==> config.mk <==
export PLATFORM = ihp-sg13g2
export DESIGN_NAME = seq_restoring_divider
export DESIGN_NICKNAME = d
export VERILOG_FILES = /design/src/rtl/div_pkg.sv /design/src/rtl/add_sub_unit.sv /design/src/rtl/seq_restoring_divider.sv
export SDC_FILE = /design/constraint.sdc
export NUM_CORES = 1
export LEC_CHECK = 0
export BUFFER_PORTS_ARGS = -buffer_cell sg13g2_buf_2
export CORE_MARGIN = 25
export CORE_UTILIZATION = 35
export DETAILED_ROUTE_END_ITERATION = 8
export PLACE_DENSITY = 0.61
export REMOVE_ABC_BUFFERS = 1
export SLEW_MARGIN = 30
export SYNTH_ARGS = -nofsm -noshare
export SYNTH_HDL_FRONTEND = slang
export SYNTH_SLANG_ARGS = --single-unit
==> constraint.sdc <==
create_clock -name i_clk -period 1.5 [get_ports i_clk]
set_clock_uncertainty 0.1 [all_clocks]
set_input_delay 0.3 -clock i_clk [delete_from_list [all_inputs] [get_ports i_clk]]
set_output_delay 0.3 -clock i_clk [all_outputs]
set_load 0.02 [all_outputs]
==> src/rtl/div_pkg.sv <==
// Shared types and constants for the sequential restoring divider.
// Latency: none (declarations only).
// Backpressure: not applicable.
package div_pkg;

    // Default operand width and the matching iteration-counter width.
    localparam int N_DEFAULT = 8;
    localparam int CNT_W     = $clog2(N_DEFAULT + 1);

    // Divider control states.
    typedef enum logic [1:0] {
        IDLE = 2'd0,
        RUN  = 2'd1,
        DONE = 2'd2
    } state_t;

    // Counter width needed to hold an iteration count of 0..n.
    function automatic int cnt_w(input int n);
        return $clog2(n + 1);
    endfunction

endpackage

==> src/rtl/add_sub_unit.sv <==
// W-bit ripple-carry adder/subtractor: i_m=0 gives a+b, i_m=1 gives a-b (two's complement).
// Latency: combinational.
// Backpressure: none; o_cout=1 in subtract mode means no borrow (a >= b).
module add_sub_unit #(
    parameter int W = 9
) (
    input  logic [W-1:0] i_a,
    input  logic [W-1:0] i_b,
    input  logic         i_m,
    output logic [W-1:0] o_sum,
    output logic         o_cout
);

    logic [W:0]   w_c;
    logic [W-1:0] w_bx;

    // Subtract mode inverts b and injects the +1 through the carry-in.
    assign w_c[0] = i_m;

    for (genvar g = 0; g < W; g++) begin : g_bit
        assign w_bx[g]    = i_b[g] ^ i_m;
        assign o_sum[g]   = i_a[g] ^ w_bx[g] ^ w_c[g];
        assign w_c[g + 1] = (i_a[g] & w_bx[g]) | (w_c[g] & (i_a[g] ^ w_bx[g]));
    end

    assign o_cout = w_c[W];

endmodule

==> src/rtl/seq_restoring_divider.sv <==
// Iterative unsigned N-bit restoring divider, one quotient bit per clock.
// Latency: start accepted at edge k -> done pulse after edge k+N+1 (k+1 for divide by zero).
// Backpressure: start is ignored while busy; a start during DONE is accepted back-to-back.
module seq_restoring_divider
    import div_pkg::*;
#(
    parameter int N = N_DEFAULT
) (
    input  logic         i_clk,
    input  logic         i_rst_n,
    input  logic         i_start,
    input  logic [N-1:0] i_dividend,
    input  logic [N-1:0] i_divisor,
    output logic         o_busy,
    output logic         o_done,
    output logic [N-1:0] o_quotient,
    output logic [N-1:0] o_remainder,
    output logic         o_div_by_zero
);

    localparam int CW = cnt_w(N);

    state_t          r_state;
    logic [N:0]      r_r;       // partial remainder, one guard bit wide
    logic [N-1:0]    r_q;       // dividend shifting out / quotient shifting in
    logic [N-1:0]    r_d;       // captured divisor
    logic [CW-1:0]   r_cnt;
    logic            r_dbz;

    logic [N:0]      w_r_sh;
    logic [N:0]      w_trial;
    logic            w_cout;
    logic            w_unused_msb;

    // R never reaches 2^N before the shift (R < D), so its guard bit is always
    // zero on entry to an iteration and is dropped by the shift.
    assign w_r_sh       = {r_r[N-1:0], r_q[N-1]};
    assign w_unused_msb = r_r[N];

    add_sub_unit #(
        .W (N + 1)
    ) u_add_sub (
        .i_a    (w_r_sh),
        .i_b    ({1'b0, r_d}),
        .i_m    (1'b1),
        .o_sum  (w_trial),
        .o_cout (w_cout)
    );

    // Control FSM, shift/iteration datapath and registered result outputs.
    always_ff @(posedge i_clk) begin
        if (!i_rst_n) begin
            r_state       <= IDLE;
            r_r           <= '0;
            r_q           <= '0;
            r_d           <= '0;
            r_cnt         <= '0;
            r_dbz         <= 1'b0;
            o_busy        <= 1'b0;
            o_done        <= 1'b0;
            o_quotient    <= '0;
            o_remainder   <= '0;
            o_div_by_zero <= 1'b0;
        end else begin
            o_done <= 1'b0;
            case (r_state)
                IDLE, DONE: begin
                    if (r_state == DONE) begin
                        o_done        <= 1'b1;
                        o_quotient    <= r_q;
                        o_remainder   <= r_r[N-1:0];
                        o_div_by_zero <= r_dbz;
                    end
                    if (i_start) begin
                        r_d   <= i_divisor;
                        r_cnt <= '0;
                        if (i_divisor == '0) begin
                            // Zero divisor skips RUN; DONE reports all-ones / dividend.
                            r_dbz   <= 1'b1;
                            r_q     <= '1;
                            r_r     <= {1'b0, i_dividend};
                            r_state <= DONE;
                            o_busy  <= 1'b0;
                        end else begin
                            r_dbz   <= 1'b0;
                            r_q     <= i_dividend;
                            r_r     <= '0;
                            r_state <= RUN;
                            o_busy  <= 1'b1;
                        end
                    end else begin
                        r_state <= IDLE;
                        o_busy  <= 1'b0;
                    end
                end
                RUN: begin
                    // Keep the trial difference only when it did not borrow.
                    r_r   <= w_cout ? w_trial : w_r_sh;
                    r_q   <= {r_q[N-2:0], w_cout};
                    r_cnt <= r_cnt + CW'(1);
                    if (r_cnt == CW'(N - 1)) begin
                        r_state <= DONE;
                        o_busy  <= 1'b0;
                    end
                end
                default: begin
                    r_state <= IDLE;
                    o_busy  <= 1'b0;
                end
            endcase
        end
    end

endmodule

==> results.yml, run 1 <==
worst_setup_path:
  path_common_cell: "a221oi_1"
  crit_slowest_cell: "dfrbpq_1"
  required_ns: 1.51
  criticalPathCategory: "flip-flop to flip-flop"
  timing.rr.start: "r_r[0]$_SDFFE_PN0P_"
  path_depth: 10
  reg2reg_depth: 10
  r2r_slack_ns: -0.07
  worst_ep_arrival_time_ns: 1.58
  critical_path.max_stage_delay_ns: 0.21
  cp-end-kind: "flip-flop"
  crit_chain: "inv_4, buf_1, o21ai_1, a21o_1, a221oi_1, a221oi_1, buf_2, buf_8, and4_1, nor4_2"
  path_buf_inv: 4
  critPathTopFamily: "compound AO/OA/AOI/OAI gates"
  r2r-end: "r_r[4]$_SDFFE_PN0P_"
  path_max_fanout: 4
  critPathLaunchType: "flip-flop"
layout:
  multi_input_area_um2: 2530
  syn_to_final_growth_pct: 26.2
  drive_gt1_share_pct: 14.8
  fin_util_pct: 45.8
  fillers: 901
  seqCellArea_um2: 2400
  antenna_cells: 0
  finalNetCount: 494
drt:
  drt_first_iter_violations: 124
  via_per_inst: 5.36
  avgRoutedWirePerCell_um: 21.4
  ant_nets: 0
  drcViolationCount: 0
  wl_um: 10300
  vias: 2575
  dr.pass1.iters: 4
clock_network:
  htree_levels: 3
  numCtsBuffers: 9
  clock-root-buffer: "buf_4"
  clock_latency_ns: 0.23
  path_clk_slew_ns: 0.05
  cts_buffer_depth: 2
  cts_hold_buf: 0
  cts_tree: "done"
  clkSinkCount: 49
global_routing:
  grt_overflow: 0
  grt_max_degree: 9
  grt_pass1_vias: 2682
  grt_pass1_wl_um: 16700
  antenna_found_initial: 0
  grt.total_usage_pct: 5.04
placed_design:
  hpwl_um: 8000
  place_congestion: 0.493
  place_ws_ns: -0.0988
  port-buffer-count: 37
sta:
  worstMarginPinSlew_ns: 0.298
  drv_fanout: 0
  setup_violations: 8
  rsz0062_at_grt: "yes"
  finalHoldViolations: 0
  fin_ws_ns: -0.0704
  finalCriticalPeriod_ns: 1.57
  fin_crit_sh_pct: 105
  tns_ns: -0.314
  relSlewSlack_pct: 88.1
  timing.fmax_mhz: 637
  maxSlewViolCount: 0
synthesis:
  synth_cell_types: 32
  yosysWarnings: 1
  synth_largest_area_cell: "dfrbpq_1"
  synth_seq_area_share_pct: 46.8
  synthFlopType: "dfrbpq_1"
  yosys.cell_count.top_type: "dfrbpq_1"
  syn-cell-area_um2: 5130
  ys_seq_elements: 49
  synthTopCellsByCount: "49 x dfrbpq_1, 36 x nor2_1, 35 x a21oi_1, 27 x nand2_1, 24 x nor3_1"
  synthTopCellsByArea: "dfrbpq_1 47%, mux2_1 6.7%, a21oi_1 6.2%"
  synth_area_per_cell_um2: 15.8
  synth.top_cell.area_share_pct: 46.8
  postSynthCellCount: 325
power_and_ir_drop:
  p_leak_uw: 0.496
  p_per_area_nw_per_um2: 449
  peakVddDrop_v: 0.00382
floorplan:
  well_tap_count: 0
  rows: 31
  die_area_um2: 29300
  core_um2: 14100
  die-width_um: 171
  start_util_pct: 36.3
  die_height_um: 171
  io_pins: 38
worst_hold_path:
  worstHoldPathType: "primary input to flip-flop"
  hold_path_end: "r_d[4]$_SDFFE_PN0P_"
  min_from: "i_divisor[4]"
  holdPathStages: 3
outcome:
  violations: "setup timing"
  status: "finished with violations"
job:
  drv_cap: 0
[through the flow]
step	total power [uW]	cell area, um2	hold slack [ns]	cells
6_report	2910	6470	0.146	480
5_1_grt	3040	6470	0.119	480
4_1_cts	2910	6440	0.130	478
3_5_place_dp	2330	6190	0.194	456
3_3_place_gp	2330	6190	0.190	456
2_1_floorplan	2150	5310	0.177	353
[repair_timing]
action / CTS / global route
resized for setup: 6 / 2
endpoints found under the setup margin: 8 / 9
hold endpoints to repair: 0 / 0
pin swaps: 11 / 3
setup buffers: 6 / 2
[placed cells by master, fill, tap and decap left out, types with 2 or more instances in the layout]
| cell | n |
|---|---|
| a21o_1 | 9 |
| a21oi_1 | 34 |
| a21oi_2 | 2 |
| a221oi_1 | 7 |
| a22oi_1 | 4 |
| and2_1 | 18 |
| and4_1 | 4 |
| buf_1 | 59 |
| buf_2 | 47 |
| buf_4 | 9 |
| buf_8 | 5 |
| dfrbpq_1 | 49 |
| inv_1 | 14 |
| mux2_1 | 19 |
| nand2_1 | 26 |
| nand2b_1 | 11 |
| nand3_1 | 11 |
| nand4_1 | 3 |
| nor2_1 | 36 |
| nor2b_1 | 9 |
| nor3_1 | 23 |
| nor4_1 | 2 |
| nor4_2 | 3 |
| o21ai_1 | 11 |
| or3_1 | 2 |
| tiehi | 49 |
| xnor2_1 | 5 |
| xor2_1 | 2 |
[tightest hold or removal path: stages]
cell     delay, ns
buf_2         0.06
nand2_1       0.03
a21oi_1       0.05
[cell families after synthesis]
| group | synth area share (%) |
|---|---|
| AO/OA/AOI/OAI | 13.5 |
| XOR/XNOR | 1.98 |
| buffers and inverters | 4.10 |
| flip-flops | 46.8 |
| multiplexers | 6.72 |
| other | 0.142 |
| AND/OR/NAND/NOR | 26.8 |
[area by class of cell]
type / count / area share [%]
inverters: 8 / 0.757
multi-input cells: 247 / 39.0
clock buffers: 9 / 2.02
repair buffers: 111 / 15.0
flip-flops and latches: 49 / 37.1
tie cells: 49 / 5.49
clock inverters: 7 / 0.589
[registers in the layout (all words and copies together), names as in the netlist]
signal / cells
r_cnt: 4
r_dbz: 1
o_remainder: 8
r_r: 8
r_state: 2
r_d: 8
r_q: 8
o_quotient: 8
o_done: 1
o_div_by_zero: 1
[per-layer routing]
layer / routed length [um] / GRT usage [%] / share of wire (%) / vias to the layer above
Metal4: 259 / 0.0466 / 2.5 / 0
Metal5: 0 / 0 / 0 / -
Metal1: - / - / - / 1428
Metal2: 5270 / 12.3 / 51 / 1103
Metal3: 4750 / 8.26 / 46 / 44
[where the power goes]
group	total (uW)	internal, uW	switching (uW)
Clock	538	236	302
Sequential	1870	1840	36.7
Combinational	494	228	265
[worst max-delay path by stage]
| stage | from | to |
|---|---|---|
| 4_1_cts | r_d[0]$_SDFFE_PN0P_ | r_r[4]$_SDFFE_PN0P_ |
| 2_1_floorplan | r_r[1]$_SDFFE_PN0P_ | r_r[5]$_SDFFE_PN0P_ |
| 6_report | r_r[0]$_SDFFE_PN0P_ | r_r[4]$_SDFFE_PN0P_ |
| 5_1_grt | r_d[0]$_SDFFE_PN0P_ | r_r[4]$_SDFFE_PN0P_ |
| 3_5_place_dp | r_d[0]$_SDFFE_PN0P_ | r_r[0]$_SDFFE_PN0P_ |
| 3_3_place_gp | i_divisor[5] | r_r[2]$_SDFFE_PN0P_ |
Power figures use the tool's default switching activity.
==> run 2: changes to the inputs <==
--- a/config.mk
+++ b/config.mk
@@ -10,7 +10,6 @@
 export CORE_UTILIZATION = 35
 export DETAILED_ROUTE_END_ITERATION = 8
 export PLACE_DENSITY = 0.61
-export REMOVE_ABC_BUFFERS = 1
 export SLEW_MARGIN = 30
 export SYNTH_ARGS = -nofsm -noshare
 export SYNTH_HDL_FRONTEND = slang
==> results.yml, run 2 (synthesis results as in run 1) <==
clock_network:
  cts_hold_buf: 0
  clock_latency_ns: 0.24
  numCtsBuffers: 9
  htree_levels: 3
  cts_tree: "done"
  path_clk_slew_ns: 0.05
  cts_buffer_depth: 2
  clkSinkCount: 49
  clock-root-buffer: "buf_4"
worst_setup_path:
  crit_chain: "nor2b_2, a221oi_1, buf_2, a21oi_2, a21o_1, a221oi_1, buf_1, buf_1, and4_1, nor4_2"
  path_max_fanout: 3
  worst_ep_arrival_time_ns: 1.59
  reg2reg_depth: 10
  r2r-end: "r_r[4]$_SDFFE_PN0P_"
  criticalPathCategory: "flip-flop to flip-flop"
  timing.rr.start: "r_d[0]$_SDFFE_PN0P_"
  required_ns: 1.52
  cp-end-kind: "flip-flop"
  critical_path.max_stage_delay_ns: 0.22
  critPathLaunchType: "flip-flop"
  crit_slowest_cell: "a221oi_1"
  r2r_slack_ns: -0.08
  crit_start: "r_d[0]$_SDFFE_PN0P_"
drt:
  drt_first_iter_violations: 149
  avgRoutedWirePerCell_um: 22.1
  wl_um: 10700
  drcViolationCount: 0
  ant_nets: 0
  via_per_inst: 5.48
  dr.pass1.iters: 4
  vias: 2654
placed_design:
  place_congestion: 0.490
  hpwl_um: 8550
  port-buffer-count: 37
  dp.cells: 458
outcome:
  status: "finished with violations"
  violations: "setup timing"
global_routing:
  grt_max_degree: 9
  grt_overflow: 0
  antenna_found_initial: 0
  grt_pass1_wl_um: 16700
  grt_pass1_vias: 2715
  grt.total_usage_pct: 5.09
worst_hold_path:
  holdPathStages: 3
  worstHoldPathType: "primary input to flip-flop"
  min_from: "i_divisor[3]"
  hold_path_end: "r_d[3]$_SDFFE_PN0P_"
floorplan:
  die_height_um: 171
  io_pins: 38
  die_area_um2: 29300
  start_util_pct: 36.3
  core_um2: 14100
  well_tap_count: 0
  rows: 31
  die-width_um: 171
sta:
  drv_fanout: 0
  maxSlewViolCount: 0
  setup_violations: 8
  fin_ws_ns: -0.0754
  timing.fmax_mhz: 635
  rsz0062_at_grt: "yes"
  fin_crit_sh_pct: 105
  worstMarginPinSlew_ns: 0.262
  relSlewSlack_pct: 89.5
  finalCriticalPeriod_ns: 1.58
  fin_hold_ws_ns: 0.137
  tns_ns: -0.448
  finalHoldViolations: 0
power_and_ir_drop:
  p_leak_uw: 0.497
  p_clk_share_pct: 18.9
  combPwrFrac_pct: 16.7
  internal_power_uw: 2290
  peakVddDrop_v: 0.00561
  swShare_pct: 21.3
  seqPwrFrac_pct: 64.4
  power_switching_uw: 620
  p_per_area_nw_per_um2: 450
layout:
  drive_gt1_share_pct: 14.5
  antenna_cells: 0
  final_common_cell: "buf_1"
  instances_no_fill: 484
  finalNetCount: 498
  final_cell_mix: "66 x buf_1, 49 x dfrbpq_1, 49 x tiehi, 46 x buf_2, 35 x nor2_1"
  syn_to_final_growth_pct: 26.0
job:
  drv_cap: 0
run 2: changes by cell type in the layout (fill, tap and decap cells not counted):
cell    delta
nor2_1     -1
buf_1      +7
inv_1      -1
buf_4      +1
buf_2      -1
nor2_2     +1
inv_2      +1
buf_8      -3
run 2: per-layer routing:
layer   global-route usage [%]  wire, um  part of all wire [%]  vias up
Metal5                       0         0                     0        -
Metal4                       0       249                   2.3        0
Metal3                    7.83      4510                    42       49
Metal2                    13.1      5940                    56     1167
Metal1                       -         -                     -     1438
run 2: worst max-delay path: cells and delay by family (launching register included):
| kind | cells | cell delay [ns] |
|---|---|---|
| DFF | 1 | 0.18 |
| AOI/OAI and AO/OA | 4 | 0.56 |
| buffers and inverters | 3 | 0.31 |
| and+or+nand+nor | 3 | 0.30 |
run 2: how the worst max path moves through the flow:
| stage | endpoint | slack, ns | depth (start not counted) |
|---|---|---|---|
| final | r_r[4]$_SDFFE_PN0P_ | -0.08 | 10 |
| after global routing | r_r[5]$_SDFFE_PN0P_ | -0.18 | 9 |
| after CTS | r_r[0]$_SDFFE_PN0P_ | -0.04 | 9 |
| after detailed placement | r_q[7]$_SDFFE_PN0P_ | -0.10 | 8 |
| after global placement | r_r[4]$_SDFFE_PN0P_ | -0.11 | 8 |
| after floorplan | r_r[3]$_SDFFE_PN0P_ | -0.06 | 8 |
run 2: power groups by stage:
| stage | clock, uW | combinational (uW) | sequential, uW |
|---|---|---|---|
| 5_1_grt | 616 | 540 | 1870 |
| 6_report | 550 | 486 | 1870 |
| 3_3_place_gp | 0 | 424 | 1900 |
| 3_5_place_dp | 0 | 431 | 1900 |
| 4_1_cts | 568 | 443 | 1870 |
| 2_1_floorplan | 0 | 274 | 1900 |
run 2: through the flow:
stage | instance area [um2] | total power, uW | worst slack, ns | utilization, %
global placement | 6170 | 2320 | -0.109 | 43.7
finish | 6460 | 2910 | -0.0754 | 45.8
CTS | 6390 | 2880 | -0.0407 | 45.3
global route | 6460 | 3030 | -0.183 | 45.8
detailed placement | 6170 | 2330 | -0.104 | 43.7
floorplan | 5480 | 2170 | -0.0612 | -
run 2: layout make-up:
type	instances	area, um2
clock buffer	9	131
multi-input combinational	247	2530
inverter	8	50.8
clock inverter	7	38.1
sequential	49	2400
tie	49	356
timing repair buffer	115	958
fill	898	7650
run 2: what timing repair did:
action | in CTS | in global routing
setup buffers | 6 | 4
resized for setup | 2 | 6
setup endpoints to repair | 8 | 9
pin swaps | 5 | 6
==> run 3: changes to the inputs <==
--- a/config.mk
+++ b/config.mk
@@ -8,8 +8,10 @@
 export BUFFER_PORTS_ARGS = -buffer_cell sg13g2_buf_2
 export CORE_MARGIN = 25
 export CORE_UTILIZATION = 35
+export CTS_CLUSTER_DIAMETER = 120
 export DETAILED_ROUTE_END_ITERATION = 8
 export PLACE_DENSITY = 0.61
+export SKIP_CTS_REPAIR_TIMING = 1
 export SLEW_MARGIN = 30
 export SYNTH_ARGS = -nofsm -noshare
 export SYNTH_HDL_FRONTEND = slang
==> results.yml, run 3 (synthesis results as in run 1) <==
job:
  drv_cap: 0
drt:
  wl_metal3_um: 4460
  via_per_inst: 5.50
  vias: 2631
  wl_metal2_um: 5680
  drt_first_iter_violations: 159
  dr_wl_metal4_um: 306
  drcViolationCount: 0
  top_layer: "Metal5"
  ant_nets: 0
  dr.pass1.iters: 4
  avgRoutedWirePerCell_um: 21.9
  wl_um: 10500
layout:
  finalNetCount: 492
  syn_to_final_growth_pct: 24.5
  final_common_cell: "buf_1"
  drive_gt1_share_pct: 13.8
  instances_no_fill: 478
  final_cell_mix: "62 x buf_1, 49 x dfrbpq_1, 49 x tiehi, 46 x buf_2, 35 x nor2_1"
  antenna_cells: 0
global_routing:
  antenna_found_initial: 0
  grt.total_usage_pct: 5.07
  grt_max_degree: 9
  grt_pass1_wl_um: 16700
  grt_overflow: 0
  grt_pass1_vias: 2695
clock_network:
  cts_buffer_depth: 2
  clock_latency_ns: 0.24
  cts_tree: "done"
  path_clk_slew_ns: 0.05
  htree_levels: 3
  clkSinkCount: 49
  numCtsBuffers: 9
  clock-root-buffer: "buf_4"
floorplan:
  io_pins: 38
  die-width_um: 171
  die_height_um: 171
  die_area_um2: 29300
  core_um2: 14100
  rows: 31
  start_util_pct: 36.3
  well_tap_count: 0
placed_design:
  dp.cells: 458
  port-buffer-count: 37
  place_congestion: 0.490
  hpwl_um: 8550
worst_setup_path:
  crit_start: "r_d[0]$_SDFFE_PN0P_"
  critPathTopFamily: "compound AO/OA/AOI/OAI gates"
  r2r_slack_ns: -0.09
  timing.rr.start: "r_d[0]$_SDFFE_PN0P_"
  criticalPathCategory: "flip-flop to flip-flop"
  critical_path.max_stage_delay_ns: 0.21
  path_buf_inv: 3
  r2r-end: "r_r[1]$_SDFFE_PN0P_"
  path_common_cell: "buf_2"
  reg2reg_depth: 10
  worst_ep_arrival_time_ns: 1.61
  crit_slowest_cell: "a221oi_1"
  required_ns: 1.53
  critPathLaunchType: "flip-flop"
  path_max_fanout: 8
  crit_chain: "nor2b_2, a221oi_1, buf_2, a21oi_2, a21o_1, a221oi_1, buf_2, buf_2, nor3_1, nand2b_1"
  cp-end-kind: "flip-flop"
sta:
  tns_ns: -0.570
  rsz0062_at_grt: "yes"
  drv_fanout: 0
  finalHoldViolations: 0
  maxSlewViolCount: 0
  setup_violations: 8
  finalCriticalPeriod_ns: 1.59
  fin_crit_sh_pct: 106
  fin_hold_ws_ns: 0.137
  fin_ws_ns: -0.0881
  relSlewSlack_pct: 89.6
  timing.fmax_mhz: 630
  worstMarginPinSlew_ns: 0.262
worst_hold_path:
  holdPathStages: 3
  min_from: "i_divisor[3]"
  hold_path_end: "r_d[3]$_SDFFE_PN0P_"
  worstHoldPathType: "primary input to flip-flop"
outcome:
  status: "finished with violations"
  violations: "setup timing"
power_and_ir_drop:
  p_leak_uw: 0.500
  peakVddDrop_v: 0.00558
  p_per_area_nw_per_um2: 449
## run 3: cell count changes in the layout (fill, tap and decap cells not counted), sizes merged
cell / previous run / this run
buf: 124 / 118
## run 3: metrics by stage
stage,area (um2),setup WS [ns],util (%),power [uW]
final,6380,-0.0881,45.2,2870
after global placement,6170,-0.109,43.7,2320
after detailed placement,6170,-0.104,43.7,2330
after CTS,6340,-0.0957,44.9,2870
after global routing,6380,-0.208,45.2,3000
after floorplan,5480,-0.0612,-,2170
## run 3: worst max-delay path by stage
stage | to | slack (ns) | depth (start not counted)
3_5_place_dp | r_q[7]$_SDFFE_PN0P_ | -0.10 | 8
3_3_place_gp | r_r[4]$_SDFFE_PN0P_ | -0.11 | 8
4_1_cts | r_r[0]$_SDFFE_PN0P_ | -0.1 | 9
6_report | r_r[1]$_SDFFE_PN0P_ | -0.09 | 10
2_1_floorplan | r_r[3]$_SDFFE_PN0P_ | -0.06 | 8
5_1_grt | r_r[1]$_SDFFE_PN0P_ | -0.21 | 10
## run 3: final cells by class
class / instances / area (um2)
Clock inverter: 7 / 38.1
Multi-Input combinational cell: 247 / 2520
Sequential cell: 49 / 2400
Timing Repair Buffer: 109 / 891
Inverter: 8 / 50.8
Fill cell: 905 / 7730
Clock buffer: 9 / 131
Tie cell: 49 / 356
## run 3: layer usage
| metal | up-vias | global-route usage, % |
|---|---|---|
| Metal1 | 1426 | - |
| Metal2 | 1146 | 13.1 |
| Metal3 | 57 | 7.79 |
| Metal4 | 2 | 0 |
| Metal5 | - | 0 |
## run 3: report_power, final
group	switching, uW	internal [uW]
Combinational	261	189
Clock	311	236
Sequential	33.2	1840
Total	606	2260
## run 3: worst min-delay path, cell delays in order
cell,delay (ns)
buf_2,0.06
nand2_1,0.03
a21oi_1,0.05
